<file path="src/rtl/reset_sequencer.sv">
// Staged reset controller: holds all stage resets low after POR, software, watchdog or button
// requests, then releases them one at a time. Button path is enabled by RSTSEQ_BTN_DEBOUNCE_EN.
module reset_sequencer #(
  parameter int N_STAGES = 3,
  parameter int STRETCH  = 16,
  parameter int GAP      = 4,
  parameter int DEBOUNCE = 8
) (
  input  logic                clk,
  input  logic                nrst,
  input  logic                sw_rst_req,
  input  logic                wdt_expire,
  input  logic                btn_n,
  input  logic                cause_clr,
  output logic [N_STAGES-1:0] stage_rst_n,
  output logic                busy,
  output logic [1:0]          rst_cause
);

  // state   | meaning
  // IDLE    | every stage released, waiting for a request
  // ASSERT  | every stage held low, counting STRETCH cycles
  // RELEASE | stages released in order, one every GAP cycles

  typedef enum logic [1:0] {
    IDLE    = 2'd0,
    ASSERT  = 2'd1,
    RELEASE = 2'd2
  } state_t;

  localparam logic [7:0] STRETCH_TC = 8'(STRETCH - 1);
  localparam logic [7:0] GAP_TC     = 8'(GAP - 1);

  state_t              state_q, state_d;
  logic [7:0]          cnt_q, cnt_d;
  logic [N_STAGES-1:0] stage_d, stage_shift;
  logic                busy_d;
  logic [1:0]          cause_d;
  logic                btn_req;
  logic                req;

`ifdef RSTSEQ_BTN_DEBOUNCE_EN
  localparam logic [7:0] DEB_TC = 8'(DEBOUNCE - 1);

  logic       btn_meta, btn_sync, btn_fired;
  logic [7:0] deb_cnt;

  // synchronizer resets to the released (high) level so reset never looks like a press
  always_ff @(posedge clk or negedge nrst) begin
    if (!nrst) begin
      btn_meta  <= 1'b1;
      btn_sync  <= 1'b1;
      deb_cnt   <= 8'd0;
      btn_fired <= 1'b0;
    end else begin
      btn_meta <= btn_n;
      btn_sync <= btn_meta;
      if (btn_sync) begin
        deb_cnt   <= 8'd0;
        btn_fired <= 1'b0;
      end else if (deb_cnt != DEB_TC) begin
        deb_cnt <= deb_cnt + 8'd1;
      end else if (btn_req) begin
        btn_fired <= 1'b1;
      end
    end
  end

  assign btn_req = !btn_sync && (deb_cnt == DEB_TC) && !btn_fired;
`else
  localparam int unused_debounce = DEBOUNCE;
  logic unused_btn;
  assign unused_btn = btn_n;
  assign btn_req    = 1'b0;
`endif

  assign req = sw_rst_req | wdt_expire | btn_req;

  always_comb begin
    state_d     = state_q;
    cnt_d       = cnt_q;
    stage_d     = stage_rst_n;
    cause_d     = rst_cause;
    stage_shift = '0;
    stage_shift[0] = 1'b1;
    for (int k = 1; k < N_STAGES; k++) begin
      stage_shift[k] = stage_rst_n[k-1];
    end

    if (req) begin
      state_d = ASSERT;
      cnt_d   = 8'd0;
      stage_d = '0;
    end else begin
      case (state_q)
        ASSERT, RELEASE: begin
          if (cnt_q == ((state_q == ASSERT) ? STRETCH_TC : GAP_TC)) begin
            stage_d = stage_shift;
            cnt_d   = 8'd0;
            state_d = (&stage_shift) ? IDLE : RELEASE;
          end else begin
            cnt_d = cnt_q + 8'd1;
          end
        end
        default: ;
      endcase
    end

    if (wdt_expire)      cause_d = 2'b11;
    else if (sw_rst_req) cause_d = 2'b10;
    else if (btn_req)    cause_d = 2'b01;
    else if (cause_clr)  cause_d = 2'b00;

    busy_d = ~(&stage_d);
  end

  always_ff @(posedge clk or negedge nrst) begin
    if (!nrst) begin
      state_q     <= ASSERT;
      cnt_q       <= 8'd0;
      stage_rst_n <= '0;
      busy        <= 1'b1;
      rst_cause   <= 2'b00;
    end else begin
      state_q     <= state_d;
      cnt_q       <= cnt_d;
      stage_rst_n <= stage_d;
      busy        <= busy_d;
      rst_cause   <= cause_d;
    end
  end

endmodule

</file>
<file path="config.mk">
export PLATFORM = asap7
export DESIGN_NAME = reset_sequencer
export DESIGN_NICKNAME = d
export VERILOG_FILES = /design/src/rtl/reset_sequencer.sv
export SDC_FILE = /design/constraint.sdc
export NUM_CORES = 1
export LEC_CHECK = 0
export BUFFER_PORTS_ARGS = -buffer_cell BUFx2_ASAP7_75t_R
export CORE_AREA = 1.5 1.5 7.2 7.4
export CORNER = WC
export DETAILED_ROUTE_END_ITERATION = 8
export DIE_AREA = 0 0 8.7 8.9
export REMOVE_ABC_BUFFERS = 1
export SLEW_MARGIN = 10
export SYNTH_ARGS = -nofsm -noshare
export SYNTH_HDL_FRONTEND = slang
export SYNTH_SLANG_ARGS = --single-unit
</file>
<file path="constraint.sdc">
# times in ps, capacitances in fF
create_clock -name clk -period 550 [get_ports clk]
set_clock_uncertainty 20 [all_clocks]
set_input_delay 110 -clock clk [delete_from_list [all_inputs] [get_ports clk]]
set_output_delay 110 -clock clk [all_outputs]
set_load 2 [all_outputs]
</file>
=== Yosys cells after proc, flatten, opt, wreduce, memory -nomap -nowiden ===
Cells that the tools add are included.
Widths: inputs -> output; s select.

* Bits in registers: 16
* Input bits: 6

* Add/sub/neg operators: 1
* Eq/ne operators: 3
* Multiplexer cells: 14
* Bitwise gates (word level): 2
* Reduce and logical (&&, ||, !) cells: 7

{| class="wikitable"
|+ Operators by type and width
! kind !! number
|-
| $mux 8 || 3
|-
| $mux 2 || 7
|-
| $mux 3 || 3
|-
| $add 8x1->8 const B || 1
|-
| $eq 8x4->1 || 1
|-
| $mux 4 || 1
|-
| $reduce_and 2->1 || 2
|-
| $reduce_bool 2->1 || 2
|-
| $reduce_and 3->1 || 1
|-
| $reduce_bool 3->1 || 1
|-
| $eq 2x1->1 const B || 1
|-
| $eq 2x2->1 const B || 1
|-
| $reduce_or 2->1 || 1
|-
| $not 1->1 || 1
|-
| $or 1x1->1 || 1
|}

=== Logic depth before layout (Yosys ltp) ===
Gate-level depths: netlist of run 1.

* Depth in word-level cells: 8
* Depth in mapped cells: 4
* Depth with buffers taken out: 4

=== Worst setup path after synthesis of run 1 ===
Ideal clock, no wire load.

* Kind: reg-to-reg
* Start: reg state_q[1]
* End: reg cnt_q[7]
* Arrival time: 339.1 ps
* Required time: 496.6 ps
* Path slack: 157.5 ps
* Cell stages (with the launch flop): 5
* Path buffers: 0
* Path through: DFFASRHQNx1 -> XNOR2x1 -> OR5x1 -> XOR2x2 -> AND2x4

* Cells in the longest elaborated chain, start to end: 6

{| class="wikitable"
|+ RTL lines
! what !! RTL line !! source
|-
| start: declaration || 34 || <nowiki>state_t state_q, state_d;</nowiki>
|-
| start signal: assignment || 125 || <nowiki>state_q <= state_d;</nowiki>
|-
| $eq 2x1->1 || 95, 97 ||
|-
| $mux 4 || 97 || <nowiki>if (cnt_q == ((state_q == ASSERT) ? STRETCH_TC : GAP_TC)) begin</nowiki>
|-
| $eq 8x4->1 || 97 ||
|-
| $mux 8 || 97 ||
|-
| $mux 8 || 95 || <nowiki>case (state_q)</nowiki>
|-
| $mux 8 || 90 || <nowiki>if (req) begin</nowiki>
|-
| end signal: assignment || 126 || <nowiki>cnt_q <= cnt_d;</nowiki>
|-
| end: declaration || 35 || <nowiki>logic [7:0] cnt_q, cnt_d;</nowiki>
|}

Parallel ways exist; a longest one is shown, timed or not. The select of a mux whose other input is x is not followed.
A chain may end at the register's enable or synchronous reset.

=== Worst setup path after layout of run 1 ===
Ends and elaborated chain as after synthesis.

==> metrics, run 1 <==
normalized max-slew margin=55.93%; slew at the pin closest to its max-slew limit=roughly 140 ps; post-CTS clock slew at the launch and capture registers of the worst setup and hold paths=approximately 46 ps; Sequential Power Share=~45%; stage delay of the slowest cell on the critical path=~130 ps; critical path startpoint category=flop; GPL Wtd Cong=0.4915; portion of total power attributed to the clock network=between 40% and 50%; fraction of the yosys area taken by sequential cells=49.35%; number of setup violations in the final report=0; aggregate global routing overflow=0; number of placement rows=21; estimated wirelength of the detail-placed design=between 100 and 150 µm; maximum number of pins on one net before global-route repair=17; hold-fix buffers at CTS=0; areal power density over the cells=approximately 2600 mW/mm²; final cycle utilization of the critical path=between 70% and 80%; clk buf depth=2; IR Drop Worst-Case VDD=1.590 mV; CTS root buffer=BUFx2_ASAP7_75t_R; RSZ-0062 raised after global routing=false; depth of the worst register-to-register path=4; overall fraction of global-route tracks in use=under 10%; clk sink count=16; first-pass GRT wire length=~320 µm; First DRT Iteration DRCs=38; setup_tns=0 ps; via count of the first global-routing pass=~700; CP max FO=7; Setup crit end kind=flop; ordered cell list for the critical path=XNOR2x1 -> OR5x1 -> XOR2x2 -> AND2x4; register-to-register setup slack=about 130 ps; leakage power figure=151.0 nW; per-cell routed wire length=between 1 and 1.5 µm; required time of the critical path=between 500 and 600 ps; mean cell area of the mapped netlist=~0.16 µm²; Worst R2R Start=state_q[1]; number of standard cells after synthesis=slightly below 80; DRT antenna net count=0; utilization after layout=between 40% and 50%; cell types with the largest area share after synthesis=DFFASRHQNx1_ASAP7_75t_R, XOR2x2_ASAP7_75t_R, OA211x2_ASAP7_75t_R, AOI211x1_ASAP7_75t_R, OAI21x1_ASAP7_75t_R; CTS H-tree lvls=1; total die area=77.43 µm²; YS warnings=1; netlist area before placement=12.29 µm²; placeable core region=32.15 µm²; PnR Total Power=just under 0.04 mW; routed wire length=about 190 µm; worst hold slack after final layout=27.80 ps; buffer count from post-CTS setup fixing=0; fraction of post-synthesis cell area in the top cell type by area=49.35%; port bufs=10; Die Span X=8.700 µm; Commonest cells post-synth=DFFASRHQNx1_ASAP7_75t_R, INVx1_ASAP7_75t_R; FFs w/ async S/R, synth=100.0%; CP top delay family=flip-flops; Syn-to-layout area delta=22.66%; CTS tree=done; cell with the largest stage delay on the worst path=DFFASRHQNx1_ASAP7_75t_R; switching part of the total power=29.04%; max-cap violations=0; worst r2r dst=cnt_q[7]; most used standard cell by instance count after synthesis=DFFASRHQNx1_ASAP7_75t_R; Starting Density=about two fifths; distinct cell type count after synthesis=24; combined flip-flop and latch cell area=6.065 µm²; routed length on M3=around 84 µm; Achievable Freq=~2400 MHz; prevailing post-synth register cell=DFFASRHQNx1_ASAP7_75t_R; multi-input logic area=roughly 5.6 µm²; boundary pin count=12; number of nets in the finished design=110; detailed-routed wire length on M4=12 µm; final number of max-transition violations=0; cell type with the largest total area after synthesis=DFFASRHQNx1_ASAP7_75t_R; Switching Power=between 0.01 and 0.015 mW; hold violation total from the final report=0; Internal=around 0.027 mW; worst hold-check path type=in -> async; die height=just under 9 µm; share of layout cells above drive strength 1=33.01%; run status=completed; signal arrival time at the worst endpoint=approximately 430 ps; number of remaining DRC errors=0; number of gates resized after cts=0; buffer and inverter count on the worst path=0; Via-to-Cell Ratio=around 5.2; share of total power in combinational logic=9.2%; clock insertion delay at the later pin of the skew report=about 65 ps; number of fillers in the final layout=about 180; number of diodes=0; Routed M2 length=~81 µm; critical path class=reg -> reg; number of register bits inferred by synthesis=16; total iterations of the first detailed-routing run=2; TritonCTS Buffers=3; crit path time final=approximately 420 ps; routed vias=around 760
[per-layer routing]
layer / share of wire [%] / global-route usage (%)
M2: 44 / 6.343
M3: 45 / 5.941
M4: 6.5 / 1.772
M5: 3.2 / 1.570
M6: 0 / 0
M7: 0 / 0
[placed cells by master (no fill, tap or decap)]
cell type / netlist / final
AND2x2_ASAP7_75t_R: 3 / 3
OAI21x1_ASAP7_75t_R: 4 / 4
OR2x2_ASAP7_75t_R: 2 / 2
AND2x4_ASAP7_75t_R: 1 / 1
INVx1_ASAP7_75t_R: 8 / 8
OR4x1_ASAP7_75t_R: 1 / 1
AND3x1_ASAP7_75t_R: 2 / 2
TIEHIx1_ASAP7_75t_R: 1 / 16
AOI21x1_ASAP7_75t_R: 1 / 1
OR5x1_ASAP7_75t_R: 1 / 1
BUFx2_ASAP7_75t_R: 3 / 13
AOI211x1_ASAP7_75t_R: 3 / 3
NAND2x1_ASAP7_75t_R: 1 / 1
DFFASRHQNx1_ASAP7_75t_R: 16 / 16
XOR2x2_ASAP7_75t_R: 5 / 5
XNOR2x1_ASAP7_75t_R: 1 / 1
OA211x2_ASAP7_75t_R: 5 / 5
XNOR2x2_ASAP7_75t_R: 1 / 1
BUFx8_ASAP7_75t_R: 0 / 1
XOR2x1_ASAP7_75t_R: 1 / 1
AND4x1_ASAP7_75t_R: 1 / 1
AND3x2_ASAP7_75t_R: 3 / 3
NOR2x1_ASAP7_75t_R: 5 / 5
OR3x1_ASAP7_75t_R: 3 / 3
AO21x1_ASAP7_75t_R: 5 / 5
[layout make-up]
type,instances,area share (%)
multi-input combinational,49,37.23
tie,16,4.642
clock buffer,4,2.611
inverter,8,2.321
sequential,16,40.23
timing repair buffer,10,4.836
tap,42,8.124
[worst max path at each step]
stage / cells past startpoint / start / end / slack [ps]
after floorplan: 4 / state_q[1] / cnt_q[7] / 157
after global placement: 4 / state_q[1] / cnt_q[7] / 140
after detailed placement: 4 / state_q[1] / cnt_q[7] / 143
after CTS: 4 / state_q[1] / cnt_q[7] / 134
after global routing: 4 / state_q[1] / cnt_q[7] / 126
final: 4 / state_q[1] / cnt_q[7] / 133
[cells by family (layout without fill, tap and decap cells)]
group                  Yosys count  after routing  share of synthesized area [%]
AO/OA/AOI/OAI                   18             18                          17.32
XOR/XNOR                         8              8                          10.68
buffers and inverters           11             22                          4.626
flip-flops                      16             16                          49.35
other                            1             16                         0.3559
AND/OR/NAND/NOR                 23             23                          17.67
[power groups by stage]
| stage | Sequential, mW | Clock, mW | Combinational [mW] |
|---|---|---|---|
| 2_1_floorplan | 0.0181 | 0 | 0.00214 |
| 3_3_place_gp | 0.0182 | 0 | 0.00360 |
| 3_5_place_dp | 0.0182 | 0 | 0.00360 |
| 4_1_cts | 0.0176 | 0.0180 | 0.00361 |
| 5_1_grt | 0.0176 | 0.0190 | 0.00385 |
| 6_report | 0.0176 | 0.0178 | 0.00357 |
[state kept, by name, indices dropped and copies added, names as in the netlist]
register,count
cnt_q,8
stage_rst_n,3
rst_cause,2
state_q,2
busy,1
[worst reg2reg max path: stages, from the launching register on]
cell                     delay (ps)
DFFASRHQNx1_ASAP7_75t_R         134
XNOR2x1_ASAP7_75t_R              65
OR5x1_ASAP7_75t_R                86
XOR2x2_ASAP7_75t_R               57
AND2x4_ASAP7_75t_R               26
[through the flow]
stage,instance area (µm²),std cells,setup slack [ps]
final,15.08,145,133.2
after global routing,15.08,145,125.9
after CTS,15.08,145,133.8
after detailed placement,14.68,141,142.5
after global placement,14.68,141,140.5
after floorplan,12.73,89,157.0
(Power assumes the default switching activity.)
==> run 2, diff against run 1 <==
==> constraint.sdc (replaced) <==
# times in ps, capacitances in fF
create_clock -name clk -period 430 [get_ports clk]
set_clock_uncertainty 20 [all_clocks]
set_input_delay 86 -clock clk [delete_from_list [all_inputs] [get_ports clk]]
set_output_delay 86 -clock clk [all_outputs]
set_load 2 [all_outputs]
==> run 2 against run 1 <==
Compared with the run above:
- register-to-register slack lost 100 ps
- design area increased by 0.77%
- cell count rose by 2.1%
- combinational power up 37%
- sequential share of layout area is 0.31 points lower
- wire length rose by 3.2%
- sequential power rose by 27%
- non-clock buffer count is 4 higher
- critical path type unchanged
- utilization rose by 0.36 points
- worst setup slack got worse by 100 ps
- power is 9.7% higher
- highest routed layer unchanged
==> metrics, run 2 (synthesis gave the netlist of run 1 again) <==
run status=completed (unchanged); required time of the critical path=446 ps (was 568 ps); buffer and inverter count on the worst path=0 (unchanged); most frequent standard cell in the layout excluding fill and tap cells=BUFx2_ASAP7_75t_R; worst hold-check path type=in -> async (unchanged); max-cap violations=0 (unchanged); Die Span X=8.700 µm (unchanged); M2 layer usage reported by global route=6.343% (unchanged); registers with the most flip-flops=cnt_q x8, stage_rst_n x3 (unchanged); total die area=77.43 µm² (unchanged); routed vias=772 (was 757); routed wire length=191 µm (was 185 µm); estimated wirelength of the detail-placed design=149 µm (was 137.8 µm); post-CTS clock slew at the launch and capture registers of the worst setup and hold paths=40 ps (was 46 ps); final number of max-transition violations=0 (unchanged); CP top delay family=simple AND/OR/NAND/NOR gates (was flip-flops); critical path startpoint category=flop (unchanged); CTS root buffer=BUFx2_ASAP7_75t_R (unchanged); leakage power figure=153.9 nW (was 151.0 nW); total iterations of the first detailed-routing run=2 (unchanged); number of gates resized after cts=0 (unchanged); Syn-to-layout area delta=23.61% (was 22.66%); DRT antenna net count=0 (unchanged); final cycle utilization of the critical path=93.21% (was 75.79%); worst hold slack after final layout=6.839 ps (was 27.80 ps); clk buf depth=2 (unchanged); post-route insts no fill=148 (was 145); M4 Usage GRT=1.459% (was 1.772%); GPL Wtd Cong=0.4849 (was 0.4915); routing usage on M3=6.945% (was 5.941%); aggregate global routing overflow=0 (unchanged); port bufs=10 (unchanged); IR Drop Worst-Case VDD=1.444 mV (was 1.590 mV); die height=8.900 µm (unchanged); signal arrival time at the worst endpoint=416 ps (was 435 ps); Worst Slack Setup Final=29.18 ps (was 133.2 ps); clk sink count=16 (unchanged); highest-count cells in the layout ignoring fill and taps=BUFx2_ASAP7_75t_R, DFFASRHQNx1_ASAP7_75t_R, TIEHIx1_ASAP7_75t_R, INVx1_ASAP7_75t_R (was DFFASRHQNx1_ASAP7_75t_R, TIEHIx1_ASAP7_75t_R, BUFx2_ASAP7_75t_R, INVx1_ASAP7_75t_R); areal power density over the cells=2811 mW/mm² (was 2583 mW/mm²); PnR Total Power=0.04271 mW (was 0.03895 mW); number of diodes=0 (unchanged); Achievable Freq=2495 MHz (was 2399 MHz); stage delay of the slowest cell on the critical path=127 ps (was 134 ps); per-cell routed wire length=1.291 µm (was 1.276 µm); critical path class=reg -> reg (unchanged); placeable core region=32.15 µm² (unchanged); GR peak layer=M3 (was M2); ordered cell list for the critical path=OR3x1 -> OR5x1 -> XOR2x2 -> AND2x4 (was XNOR2x1 -> OR5x1 -> XOR2x2 -> AND2x4); via count of the first global-routing pass=803 (was 708); maximum number of pins on one net before global-route repair=17 (unchanged); first-pass GRT wire length=340 µm (was 316 µm); number of remaining DRC errors=0 (unchanged); placement-stage worst setup slack=38.68 ps (was 142.5 ps); First DRT Iteration DRCs=26 (was 38); boundary pin count=12 (unchanged); overall fraction of global-route tracks in use=3.339% (was 3.175%); Via-to-Cell Ratio=5.216 (was 5.221); flip-flop count of the largest register, all copies and words added=8 (unchanged); setup_tns=0 ps (unchanged); Starting Density=38.23% (unchanged); number of setup violations in the final report=0 (unchanged); cell with the largest stage delay on the worst path=DFFASRHQNx1_ASAP7_75t_R (unchanged); normalized max-slew margin=64.89% (was 55.93%); CP max FO=6 (was 7); crit path time final=400.8 ps (was 416.8 ps); buffer count from post-CTS setup fixing=0 (unchanged); hold violation total from the final report=0 (unchanged); TritonCTS Buffers=3 (unchanged); top register by number of flip-flops=cnt_q (unchanged); number of placement rows=21 (unchanged); share of layout cells above drive strength 1=34.91% (was 33.01%); clock insertion delay at the later pin of the skew report=62 ps (was 65 ps); hold-fix buffers at CTS=0 (unchanged); Cell Count Post-Placement=145 (was 141); CTS tree=done (unchanged); RSZ-0062 raised after global routing=false (unchanged); CTS H-tree lvls=1 (unchanged); Setup crit end kind=flop (unchanged); slew at the pin closest to its max-slew limit=112.3 ps (was 141.0 ps); number of nets in the finished design=114 (was 110)
[run 2: area by class of cell]
type | count | area (µm²)
fillers | 172 | 16.96
flip-flops and latches | 16 | 6.065
multi-input cells | 49 | 5.613
well taps | 42 | 1.225
repair buffers | 14 | 1.021
tie cells | 16 | 0.6998
inverters | 8 | 0.3499
clock buffers | 3 | 0.2187
[run 2: layer usage]
layer | share of wire, % | wire length [µm]
M7 | 0 | 0
M6 | 0 | 0
M5 | 3.1 | 6
M4 | 6.3 | 12
M3 | 49 | 94
M2 | 40 | 77
[run 2: where the power goes]
| group | total (mW) | switching [mW] | internal, mW | leakage [nW] |
|---|---|---|---|---|
| Clock | 0.0154 | 0.00978 | 0.00563 | 2.83 |
| Combinational | 0.00490 | 0.00316 | 0.00162 | 117 |
| Sequential | 0.0224 | 0.000339 | 0.0220 | 33.6 |
| Total | 0.0427 | 0.0133 | 0.0293 | 154 |
[run 2: final timing paths]
kind	cells past startpoint	startpoint	to	slack (ps)
max in group asynchronous	1	nrst	busy	319
hold reg to reg	1	rst_cause[1]	rst_cause[1]	62
setup reg to reg	4	cnt_q[2]	cnt_q[7]	29
min in group clk	2	cause_clr	rst_cause[1]	12
hold / removal	1	nrst	cnt_q[0]	7
setup / recovery	4	cnt_q[2]	cnt_q[7]	29
[run 2: metrics by stage]
step | cell area [µm²] | util, %
after floorplan | 12.73 | -
after global placement | 14.97 | 46.58
after detailed placement | 14.97 | 46.58
after CTS | 15.19 | 47.26
after global routing | 15.19 | 47.26
final | 15.19 | 47.26
